<file path="src/rtl/mc_ctrl.sv">
// mc_ctrl: multi-cycle MIPS-subset control FSM (FETCH, DECODE, EXEC, MEM, WB).
// Defining MC_CTRL_TIMEOUT_EN adds a memory-wait counter that aborts after TIMEOUT cycles.
module mc_ctrl #(
  parameter int unsigned ALU_OP_W = 5,
  parameter int unsigned TIMEOUT  = 15
) (
  input  logic                clk,
  input  logic                rst,
  input  logic [5:0]          ir31_26,
  input  logic [5:0]          ir5_0,
  input  logic                eq,
  input  logic                mem_rdy,
  output logic                ir_we,
  output logic                pc_we,
  output logic                rf_we,
  output logic                dm_we,
  output logic                dm_re,
  output logic                rf_wa_s,
  output logic                rf_wd_s,
  output logic                add2_s,
  output logic [ALU_OP_W-1:0] alu_op,
  output logic [1:0]          pc_s,
  output logic [2:0]          state,
  output logic                done,
  output logic                illegal,
  output logic                timeout
);

  localparam logic [2:0] FETCH  = 3'd0;
  localparam logic [2:0] DECODE = 3'd1;
  localparam logic [2:0] EXEC   = 3'd2;
  localparam logic [2:0] MEM    = 3'd3;
  localparam logic [2:0] WB     = 3'd4;

  localparam logic [4:0] ALU_ADD = 5'b00010;
  localparam logic [4:0] ALU_SUB = 5'b01110;
  localparam logic [4:0] ALU_AND = 5'b00000;
  localparam logic [4:0] ALU_OR  = 5'b00001;
  localparam logic [4:0] ALU_SLT = 5'b01111;

  logic [2:0] state_q, state_d, cur;
  logic [4:0] alu5, fn_alu;
  logic       is_lw, is_sw, is_addi, is_j, is_beq, is_r, r_ok, legal;
  logic       to_hit;

  assign is_lw   = (ir31_26 == 6'b100011);
  assign is_sw   = (ir31_26 == 6'b101011);
  assign is_addi = (ir31_26 == 6'b001000);
  assign is_j    = (ir31_26 == 6'b000010);
  assign is_beq  = (ir31_26 == 6'b000100);
  assign is_r    = (ir31_26 == 6'b000000);

  always_comb begin
    r_ok   = 1'b1;
    fn_alu = ALU_ADD;
    case (ir5_0)
      6'b100000: fn_alu = ALU_ADD;
      6'b100010: fn_alu = ALU_SUB;
      6'b100100: fn_alu = ALU_AND;
      6'b100101: fn_alu = ALU_OR;
      6'b101010: fn_alu = ALU_SLT;
      default:   r_ok   = 1'b0;
    endcase
  end

  assign legal = is_lw | is_sw | is_addi | is_j | is_beq | (is_r & r_ok);

  // While rst is high the outputs decode as FETCH, whatever state_q holds.
  assign cur   = rst ? FETCH : state_q;
  assign state = cur;

`ifdef MC_CTRL_TIMEOUT_EN
  logic [7:0] cnt_q, cnt_d;
  logic       wait_cyc;

  assign wait_cyc = !mem_rdy && ((cur == FETCH) || (cur == MEM));
  assign to_hit   = wait_cyc && !rst && (cnt_q == 8'(TIMEOUT - 1));
  assign cnt_d    = (wait_cyc && !to_hit) ? cnt_q + 8'd1 : '0;

  always_ff @(posedge clk) begin
    if (rst) cnt_q <= '0;
    else     cnt_q <= cnt_d;
  end
`else
  assign to_hit = 1'b0;
`endif

  always_comb begin
    state_d = FETCH;
    ir_we   = 1'b0;
    pc_we   = 1'b0;
    rf_we   = 1'b0;
    dm_we   = 1'b0;
    dm_re   = 1'b0;
    rf_wa_s = 1'b0;
    rf_wd_s = 1'b0;
    add2_s  = 1'b0;
    alu5    = '0;
    pc_s    = 2'b00;
    done    = 1'b0;
    illegal = 1'b0;
    timeout = 1'b0;
    case (cur)
      FETCH: begin
        dm_re = 1'b1;
        if (mem_rdy) begin
          ir_we   = 1'b1;
          pc_we   = 1'b1;
          state_d = DECODE;
        end
      end
      DECODE: begin
        if (legal) state_d = EXEC;
        else       illegal = 1'b1;
      end
      EXEC: begin
        if (is_lw || is_sw) begin
          alu5    = ALU_ADD;
          state_d = MEM;
        end else if (is_addi) begin
          alu5    = ALU_ADD;
          state_d = WB;
        end else if (is_r) begin
          add2_s  = 1'b1;
          alu5    = fn_alu;
          state_d = WB;
        end else if (is_j) begin
          pc_we = 1'b1;
          pc_s  = 2'b01;
          done  = 1'b1;
        end else if (is_beq) begin
          alu5   = ALU_SUB;
          add2_s = 1'b1;
          done   = 1'b1;
          pc_we  = eq;
          pc_s   = eq ? 2'b10 : 2'b00;
        end
      end
      MEM: begin
        alu5 = ALU_ADD;
        if (is_lw) begin
          dm_re   = 1'b1;
          state_d = mem_rdy ? WB : MEM;
        end else if (is_sw) begin
          dm_we   = 1'b1;
          done    = mem_rdy;
          state_d = mem_rdy ? FETCH : MEM;
        end
      end
      WB: begin
        rf_we   = 1'b1;
        done    = 1'b1;
        rf_wa_s = !is_r;
        rf_wd_s = !is_lw;
        alu5    = is_r ? fn_alu : ALU_ADD;
      end
      default: state_d = FETCH;
    endcase
    if (to_hit) begin
      timeout = 1'b1;
      ir_we   = 1'b0;
      pc_we   = 1'b0;
      rf_we   = 1'b0;
      dm_we   = 1'b0;
      state_d = FETCH;
    end
  end

  assign alu_op = ALU_OP_W'(alu5);

  always_ff @(posedge clk) begin
    if (rst) state_q <= FETCH;
    else     state_q <= state_d;
  end

endmodule
</file>
<file path="config.mk">
export PLATFORM = asap7
export DESIGN_NAME = mc_ctrl
export DESIGN_NICKNAME = d
export VERILOG_FILES = /design/src/rtl/mc_ctrl.sv
export SDC_FILE = /design/constraint.sdc
export NUM_CORES = 1
export LEC_CHECK = 0
export BUFFER_PORTS_ARGS = -buffer_cell BUFx4_ASAP7_75t_R
export CORE_MARGIN = 2.5
export CORE_UTILIZATION = 44
export CORNER = TC
export CTS_CLUSTER_DIAMETER = 15
export DETAILED_ROUTE_END_ITERATION = 16
export PLACE_DENSITY = 0.87
export SLEW_MARGIN = 20
export SYNTH_ARGS = -nofsm -noshare
export SYNTH_HDL_FRONTEND = slang
export SYNTH_SLANG_ARGS = --single-unit
</file>
<file path="constraint.sdc">
# times in ps, capacitances in fF
create_clock -name clk -period 810 [get_ports clk]
set_input_delay 121.5 -clock clk [delete_from_list [all_inputs] [get_ports clk]]
set_output_delay 121.5 -clock clk [all_outputs]
set_load 10 [all_outputs]
</file>
==> impl_metrics.json, run 1 <==
{
  "status": "complete, no violations",
  "vias": 965,
  "fin_nets": 141,
  "hp-class": "flop to flop",
  "n_antenna_cell": 0,
  "gp_congestion": 0.496,
  "worst-r2r-setup-slack_ps": 587,
  "largest_register": "state_q",
  "grt_use_total": 0.0365,
  "grt_overflow_total": 0,
  "row_count": 16,
  "worstHoldEndpoint": "state_q[0]$_SDFF_PP0_",
  "powerDensity_nw_per_um2": 1670,
  "synthCells": 92,
  "postCtsResizedCells": 0,
  "fmax_mhz": 2110,
  "crit_required_ps": 689,
  "drt-total-wl_um": 281,
  "ir_drop_mv": 0.823,
  "worst_hold_path.num_cells": 1,
  "io_pins": 37,
  "cts_setup_buffers": 0,
  "ys_async_sr_fraction": 0,
  "chipWidth_um": 9.54,
  "post_drt_wl_per_cell_um": 1.80,
  "ys_top_cells_by_area": "NOR2x1 12%, AND3x1 9.6%, DFFHQNx1 9.6%, AO21x1 6.8%, INVx1 6.8%",
  "r2r-start": "state_q[1]$_SDFF_PP0_",
  "worstHoldStart": "state_q[1]$_SDFF_PP0_",
  "cts.clk_slew.worst_paths_ps": 10,
  "area_growth_syn_to_layout_pct": 45.5,
  "relSlewSlack": 0.815,
  "final-setup-viol-count": 0,
  "cts_buffers": 3,
  "cts_tree": "done",
  "drive_gt1_frac": 0.444,
  "clk_latency_ps": 34,
  "synth-seq-cells": 3,
  "worstMarginPinSlew_ps": 59.1,
  "finalPower_mw": 0.0220,
  "grt_pass1_wl_um": 426,
  "synth.avg_cell_area_um2": 0.0986,
  "reg_top3": "state_q: 3 flops",
  "finalHoldViolations": 0,
  "grt_max_degree": 10,
  "critPathCaptureType": "primary output",
  "path_max_fanout": 7,
  "synth_top_cells_by_count": "14 x INVx1, 12 x NOR2x1, 10 x AND3x1, 7 x AO21x1, 6 x AND2x2",
  "cp-start-kind": "input pin",
  "timing.final.max_slew_violations": 0,
  "route.detailed.drc": 0,
  "rsz0062_at_grt": "false",
  "io_buffers": 34,
  "clkSinkCount": 3,
  "crit_type": "input pin to primary output",
  "die-height_um": 9.54,
  "clk_path_buf_depth": 2,
  "largest_reg_flops": 3,
  "seq_area_frac_synth": 0.0965,
  "syn-cell-area_um2": 9.07,
  "die_area_um2": 91.0,
  "fin_worst_skew_ps": 1.52,
  "synth_top_area_cell": "NOR2x1",
  "timing.rr.end": "state_q[2]$_SDFF_PP0_",
  "yosysWarnings": 1,
  "start_util": 0.468,
  "core-area_um2": 19.4,
  "postRouteAntennaNets": 0,
  "p_leak_nw": 13.4,
  "htree_levels": 1,
  "synth_cell_types": 29,
  "hold_ws_ps": 90.3,
  "tns_ps": 0,
  "grt_pass1_vias": 897,
  "first_pass_iters": 3,
  "yosysMostFrequentCell": "INVx1",
  "cap_violations": 0,
  "synthFlopType": "DFFHQNx1",
  "reg2reg_depth": 5,
  "final.period_utilization": 0.586,
  "fin_crit_ps": 475,
  "synth_top_area_share": 0.116,
  "detail_route.iter0.violations": 25,
  "dp_hpwl_um": 252,
  "vias_per_cell": 6.19,
  "cts-root-buf": "BUFx2",
  "postCtsHoldBufs": 0,
  "crit_arrival_ps": 353
}
## cell type report
cell class | count | area [µm²]
multi-input combinational | 67 | 6.93
fill | 120 | 6.17
clock buffer | 4 | 0.292
tie | 2 | 0.0875
sequential | 3 | 0.875
inverter | 14 | 0.612
timing repair buffer | 34 | 3.47
tap | 32 | 0.933
## cells by family (layout without fill, tap and decap cells)
logic type	count (synthesis)	count (layout)	synth area share
AND/OR/NAND/NOR	43	43	0.461
AO/OA/AOI/OAI	23	23	0.285
buffers and inverters	21	52	0.135
flip-flops	3	3	0.0965
other	1	2	0.00482
XOR/XNOR	1	1	0.0177
## how the worst max path moves through the flow
stage / slack [ps] / endpoint / startpoint / cells past startpoint
5_1_grt: 331 / alu_op[3] / ir31_26[1] / 7
4_1_cts: 335 / alu_op[3] / ir31_26[1] / 7
6_report: 335 / alu_op[2] / ir31_26[1] / 7
3_5_place_dp: 335 / alu_op[3] / ir31_26[1] / 7
3_3_place_gp: 338 / alu_op[3] / ir31_26[1] / 7
2_1_floorplan: 294 / alu_op[3] / rst / 8
## through the flow
stage / utilization / std cells / instance area, µm² / setup slack, ps
6_report: 0.681 / 156 / 13.2 / 335
3_3_place_gp: 0.666 / 152 / 12.9 / 338
5_1_grt: 0.681 / 156 / 13.2 / 331
2_1_floorplan: - / 93 / 9.11 / 294
3_5_place_dp: 0.666 / 152 / 12.9 / 335
4_1_cts: 0.681 / 156 / 13.2 / 335
## critical path: stages
cell and delay [ps]:
BUFx4 28, OR5x2 67, NOR2x2 19, AND3x4 34, AO32x1 26, AND2x2 21
BUFx4 34
## placed cells by master, fill, tap and decap left out
cell / count
AO221x1: 2
NAND3x1: 1
OR4x1: 1
AO32x2: 1
AO32x1: 3
AOI21x1: 2
XOR2x2: 1
AO22x1: 2
AND3x1: 10
NAND2x1: 2
DFFHQNx1: 3
NOR2x1: 12
OA21x2: 2
OA211x2: 3
AOI22x1: 1
BUFx2: 4
BUFx4: 34
INVx1: 14
OR3x1: 3
NOR2x2: 1
OR2x2: 1
NOR3x1: 1
AND2x2: 6
AND4x1: 3
AO21x1: 7
TIELOx1: 2
AND3x4: 1
OR5x2: 1
## report_power, final
part	internal [mW]	total, mW	switching [mW]
registers	0.00454	0.00469	0.000149
logic	0.00435	0.0101	0.00575
clock network	0.00492	0.00722	0.00231
## per-layer routing
layer / vias to the layer above / global-route usage / part of all wire / wire, µm
M4: 24 / 0.0213 / 0.15 / 41
M2: 482 / 0.0584 / 0.28 / 80
M6: 0 / 0 / 0 / 0
M1: 383 / - / - / -
M5: 0 / 0.0193 / 0.071 / 20
M3: 76 / 0.0785 / 0.49 / 139
M7: - / 0 / 0 / 0
Power figures use the tool's default switching activity.
==> run 2, diff against run 1 <==
--- a/config.mk
+++ b/config.mk
@@ -5,9 +5,10 @@
 export SDC_FILE = /design/constraint.sdc
 export NUM_CORES = 1
 export LEC_CHECK = 0
+export ABC_AREA = 1
 export BUFFER_PORTS_ARGS = -buffer_cell BUFx4_ASAP7_75t_R
 export CORE_MARGIN = 2.5
-export CORE_UTILIZATION = 44
+export CORE_UTILIZATION = 42
 export CORNER = TC
 export CTS_CLUSTER_DIAMETER = 15
 export DETAILED_ROUTE_END_ITERATION = 16
==> constraint.sdc (replaced) <==
# times in ps, capacitances in fF
create_clock -name clk -period 400 [get_ports clk]
set_input_delay 60 -clock clk [delete_from_list [all_inputs] [get_ports clk]]
set_output_delay 60 -clock clk [all_outputs]
set_load 10 [all_outputs]
==> run 2 against run 1 <==
Effect of this change: sequential cell count unchanged; power is 98% higher; first-iteration DRC count is 40% lower; worst hold slack got worse by 28 ps; non-clock buffer count stayed put; critical endpoint is now alu_op[1]; largest cell class unchanged; largest power group unchanged.
==> impl_metrics.json, run 2 <==
{
  "crit_arrival_ps": 281,
  "cts_setup_buffers": 0,
  "cp_slowest_stage_delay_ps": 70,
  "area_growth_syn_to_layout_pct": 47.3,
  "relSlewSlack": 0.827,
  "postCtsHoldBufs": 0,
  "path_max_fanout": 4,
  "grt_max_degree": 7,
  "yosysMostFrequentCell": "INVx1",
  "final-setup-viol-count": 0,
  "synth.avg_cell_area_um2": 0.0955,
  "cts_tree": "done",
  "n_antenna_cell": 0,
  "mostFrequentLayoutCell": "BUFx4",
  "multi_input_area_um2": 7.30,
  "drt-total-wl_um": 253,
  "start_util": 0.471,
  "synth_top_area_share": 0.147,
  "postRouteAntennaNets": 0,
  "grt_pass1_vias": 849,
  "critPathSlowestCell": "DFFHQNx1",
  "reg2reg_depth": 5,
  "drt-m2-wl_um": 84,
  "setup_slack_ps": 59.0,
  "clkSinkCount": 3,
  "post_drt_wl_per_cell_um": 1.51,
  "rsz0062_at_grt": "false",
  "crit_required_ps": 340,
  "path_buf_inv": 3,
  "row_count": 16,
  "yosysWarnings": 1,
  "cts_buffers": 3,
  "largest_register": "state_q",
  "p_leak_nw": 14.3,
  "worst-r2r-setup-slack_ps": 186,
  "vias_per_cell": 5.09,
  "grt_use_total": 0.0324,
  "fmax_mhz": 2930,
  "clk_path_buf_depth": 2,
  "r2r-start": "state_q[0]$_SDFF_PP0_",
  "cp.depth": 7,
  "htree_levels": 1,
  "gp_congestion": 0.454,
  "ir_drop_mv": 1.97,
  "critPathCaptureType": "primary output",
  "fin_worst_skew_ps": 1.44,
  "ff_latch_area_um2": 0.875,
  "syn-cell-area_um2": 9.55,
  "largest_reg_flops": 3,
  "tns_ps": 0,
  "critical_path.endpoint": "alu_op[1]",
  "drive_gt1_frac": 0.404,
  "core-area_um2": 20.3,
  "cts-root-buf": "BUFx2",
  "synthCells": 100,
  "fillerInstances": 118,
  "ys_async_sr_fraction": 0,
  "crit_type": "flop to primary output",
  "synth_top_cells_by_count": "21 x INVx1, 16 x NOR2x1, 12 x NAND2x1, 6 x AND3x1, 6 x OAI21x1",
  "worstHoldStart": "rst",
  "postCtsResizedCells": 0,
  "fin_nets": 153,
  "final_cell_mix": "34 x BUFx4, 21 x INVx1, 16 x NOR2x1, 12 x NAND2x1",
  "dpl_cell_area_um2": 13.8,
  "wl_m3_um": 112,
  "detail_route.iter0.violations": 15,
  "cap_violations": 0,
  "finalPower_mw": 0.0435,
  "hp-class": "input pin to flop",
  "dpl_worst_slack_ps": 80.6,
  "die_area_um2": 95.4,
  "io_pins": 37,
  "finalHoldViolations": 0,
  "cts.clk_slew.worst_paths_ps": 10,
  "grt_overflow_total": 0,
  "route.detailed.drc": 0,
  "cp-start-kind": "flop",
  "fin_crit_ps": 341,
  "clk_latency_ps": 34,
  "final.period_utilization": 0.853,
  "powerDensity_nw_per_um2": 3090,
  "crit_family": "buffers and inverters",
  "worstMarginPinSlew_ps": 55.3,
  "synth_cell_types": 23,
  "reg_top3": "state_q: 3 flops",
  "dp_hpwl_um": 244,
  "path_cells": "INVx1, OR4x2, INVx2, AO21x1, NAND2x1, OAI21x1, BUFx4",
  "die-height_um": 9.77,
  "synth-seq-cells": 3,
  "chipWidth_um": 9.77,
  "io_buffers": 34,
  "synthFlopType": "DFFHQNx1",
  "seq_area_frac_synth": 0.0916,
  "vias": 855,
  "synth_top_area_cell": "NOR2x1",
  "ys_top_cells_by_area": "NOR2x1 15%, NAND2x1 11%, INVx1 9.6%, DFFHQNx1 9.2%, OAI21x1 7.3%",
  "wl_m4_um": 32,
  "final_core_util": 0.693,
  "status": "complete, no violations",
  "grt_pass1_wl_um": 400,
  "final_design_area_no_fill_um2": 14.1,
  "timing.rr.end": "state_q[0]$_SDFF_PP0_",
  "first_pass_iters": 4,
  "startpoint": "state_q[0]$_SDFF_PP0_",
  "timing.final.max_slew_violations": 0
}
-- run 2: routing by layer --
| metal | GRT usage | up-vias | share of wire |
|---|---|---|---|
| M6 | 0 | 0 | 0 |
| M4 | 0.0207 | 21 | 0.13 |
| M3 | 0.0595 | 58 | 0.44 |
| M5 | 0.0238 | 0 | 0.091 |
| M1 | - | 374 | - |
| M2 | 0.0562 | 402 | 0.33 |
| M7 | 0 | - | 0 |
-- run 2: how the worst min path moves through the flow --
stage          depth (start not counted)                     to
4_1_cts                                3  state_q[0]$_SDFF_PP0_
2_1_floorplan                          2  state_q[0]$_SDFF_PP0_
5_1_grt                                3  state_q[0]$_SDFF_PP0_
3_3_place_gp                           1  state_q[0]$_SDFF_PP0_
3_5_place_dp                           1  state_q[0]$_SDFF_PP0_
6_report                               3  state_q[0]$_SDFF_PP0_
-- run 2: cells by family (layout without fill, tap and decap cells) --
logic type             Yosys count  after routing  synth area share
AOI/OAI and AO/OA               13             13             0.150
and+or+nand+nor                 56             56             0.615
other                            1              2           0.00458
DFF                              3              3            0.0916
buffers and inverters           27             62             0.139
-- run 2: where the power goes --
group          internal [mW]  leakage [nW]  switching, mW
clock network        0.00995         0.273        0.00473
logic                0.00757          13.4         0.0117
registers            0.00919         0.665       0.000349
total                 0.0267          14.3         0.0168
-- run 2: tightest hold or removal path, delay by kind of cell --
family,cells,cell delay (ps)
buffers and inverters,2,31
AND/OR/NAND/NOR,1,18
-- run 2: layout make-up --
type	count	area share
Multi-Input combinational cell	69	0.519
Tap cell	32	0.0663
Inverter	24	0.0788
Clock buffer	4	0.0207
Sequential cell	3	0.0622
Tie cell	2	0.00622
Timing Repair Buffer	34	0.247
-- run 2: metrics by stage --
stage,hold slack (ps),std cells
2_1_floorplan,69.3,101
3_3_place_gp,79.6,164
3_5_place_dp,79.9,164
4_1_cts,61.8,168
5_1_grt,62.8,168
6_report,62.6,168
==> run 3, diff against run 2 <==
--- a/config.mk
+++ b/config.mk
@@ -7,12 +7,14 @@
 export LEC_CHECK = 0
 export ABC_AREA = 1
 export BUFFER_PORTS_ARGS = -buffer_cell BUFx4_ASAP7_75t_R
+export CELL_PAD_IN_SITES_DETAIL_PLACEMENT = 0
+export CELL_PAD_IN_SITES_GLOBAL_PLACEMENT = 1
 export CORE_MARGIN = 2.5
-export CORE_UTILIZATION = 42
+export CORE_UTILIZATION = 29
 export CORNER = TC
 export CTS_CLUSTER_DIAMETER = 15
 export DETAILED_ROUTE_END_ITERATION = 16
-export PLACE_DENSITY = 0.87
+export PLACE_DENSITY = 0.86
 export SLEW_MARGIN = 20
 export SYNTH_ARGS = -nofsm -noshare
 export SYNTH_HDL_FRONTEND = slang
==> run 3 against run 2 <==
Effect of this change: critical endpoint unchanged; count of clock-buffer cells in the layout stayed put; worst setup slack worse by 0.11 ps; combinational power hardly changed; non-clock buffer count stayed put; global-route usage is 0.37 points lower; utilization is 23 points lower; sequential share of layout area is 0.10 points lower.
==> impl_metrics.json, run 3 (synthesis results as in run 2) <==
{
  "htree_levels": 1,
  "fin_worst_skew_ps": 1.46,
  "p_leak_nw": 14.3,
  "cts.clk_slew.worst_paths_ps": 10,
  "grt_max_degree": 7,
  "largest_reg_flops": 3,
  "dp_hpwl_um": 255,
  "r2r-start": "state_q[0]$_SDFF_PP0_",
  "startpoint": "state_q[0]$_SDFF_PP0_",
  "postCtsResizedCells": 0,
  "route.detailed.drc": 0,
  "row_count": 20,
  "instances_no_fill": 176,
  "die-height_um": 10.7,
  "fillerInstances": 183,
  "area_growth_syn_to_layout_pct": 49.8,
  "cts_tree": "done",
  "crit_type": "flop to primary output",
  "setup_slack_ps": 58.9,
  "mostFrequentLayoutCell": "BUFx4",
  "ff_latch_area_um2": 0.875,
  "multi_input_area_um2": 7.30,
  "start_util": 0.312,
  "hold_ws_ps": 62.3,
  "io_buffers": 34,
  "cap_violations": 0,
  "ir_drop_mv": 3.28,
  "clk_latency_ps": 34,
  "final-setup-viol-count": 0,
  "n_antenna_cell": 0,
  "clk_path_buf_depth": 2,
  "grt_overflow_total": 0,
  "postRouteAntennaNets": 0,
  "chipWidth_um": 10.7,
  "postCtsHoldBufs": 0,
  "reg_top3": "state_q: 3 flops",
  "io_pins": 37,
  "grt_pass1_vias": 902,
  "worstHoldStart": "rst",
  "drive_gt1_frac": 0.404,
  "gp_congestion": 0.445,
  "first_pass_iters": 2,
  "cp-start-kind": "flop",
  "cts-root-buf": "BUFx2",
  "drt-total-wl_um": 264,
  "largest_register": "state_q",
  "fmax_mhz": 2930,
  "rsz0062_at_grt": "false",
  "worst-r2r-setup-slack_ps": 189,
  "core-area_um2": 30.6,
  "fin_crit_ps": 341,
  "reg2reg_depth": 5,
  "finalHoldViolations": 0,
  "grt_use_total": 0.0286,
  "clkSinkCount": 3,
  "final_design_area_no_fill_um2": 14.3,
  "dpl_worst_slack_ps": 78.8,
  "fin_nets": 153,
  "final.period_utilization": 0.853,
  "critical_path.endpoint": "alu_op[1]",
  "die_area_um2": 115,
  "worstMarginPinSlew_ps": 53.4,
  "cts_setup_buffers": 0,
  "tns_ps": 0,
  "detail_route.iter0.violations": 6,
  "post_drt_wl_per_cell_um": 1.50,
  "powerDensity_nw_per_um2": 3030,
  "final_cell_mix": "34 x BUFx4, 21 x INVx1, 16 x NOR2x1, 12 x NAND2x1",
  "timing.rr.end": "state_q[0]$_SDFF_PP0_",
  "relSlewSlack": 0.833,
  "hp-class": "input pin to flop",
  "vias_per_cell": 4.95,
  "critPathCaptureType": "primary output",
  "crit_required_ps": 340,
  "crit_arrival_ps": 281,
  "cts_buffers": 3,
  "path_max_fanout": 4,
  "grt_pass1_wl_um": 413,
  "dpl_cell_area_um2": 14.0,
  "timing.final.max_slew_violations": 0,
  "status": "complete, no violations",
  "vias": 872,
  "dp.cells": 172
}
run 3: worst max-delay path, cell delays in order (launching register included):
cell      delay, ps
DFFHQNx1         69
INVx1            26
OR4x2            58
INVx2            17
AO21x1           20
NAND2x1          11
OAI21x1           8
BUFx4            35
run 3: layout make-up:
type / count / share of cell area
timing repair buffer: 34 / 0.243
inverter: 24 / 0.0775
tap: 40 / 0.0815
multi-input combinational: 69 / 0.511
sequential: 3 / 0.0612
clock buffer: 4 / 0.0204
tie: 2 / 0.00612
run 3: power breakdown:
group          internal [mW]  total [mW]  switching [mW]  leakage, nW
logic                0.00757      0.0193          0.0117         13.4
registers            0.00919     0.00952        0.000334        0.665
clock network        0.00995      0.0146         0.00462        0.273
total                 0.0267      0.0434          0.0167         14.3
run 3: how the worst min path moves through the flow:
stage                                       end  slack [ps]  cells past startpoint
after floorplan           state_q[0]$_SDFF_PP0_          69                      2
final                     state_q[0]$_SDFF_PP0_          62                      3
after detailed placement  state_q[0]$_SDFF_PP0_          78                      1
after CTS                 state_q[0]$_SDFF_PP0_          61                      3
after global placement    state_q[0]$_SDFF_PP0_          78                      1
after global routing      state_q[2]$_SDFF_PP0_          61                      2
run 3: metal layers:
layer  up-vias  track usage  wire (µm)
M1         374            -          -
M2         429       0.0491         88
M3          50       0.0545        116
M4          19       0.0259         39
M5           0       0.0118         19
M6           0            0          0
M7           -            0          0
run 3: per-stage QoR:
step           utilization  total power [mW]
4_1_cts              0.467            0.0437
3_3_place_gp         0.458            0.0291
6_report             0.467            0.0434
2_1_floorplan            -            0.0220
3_5_place_dp         0.458            0.0292
5_1_grt              0.467            0.0453
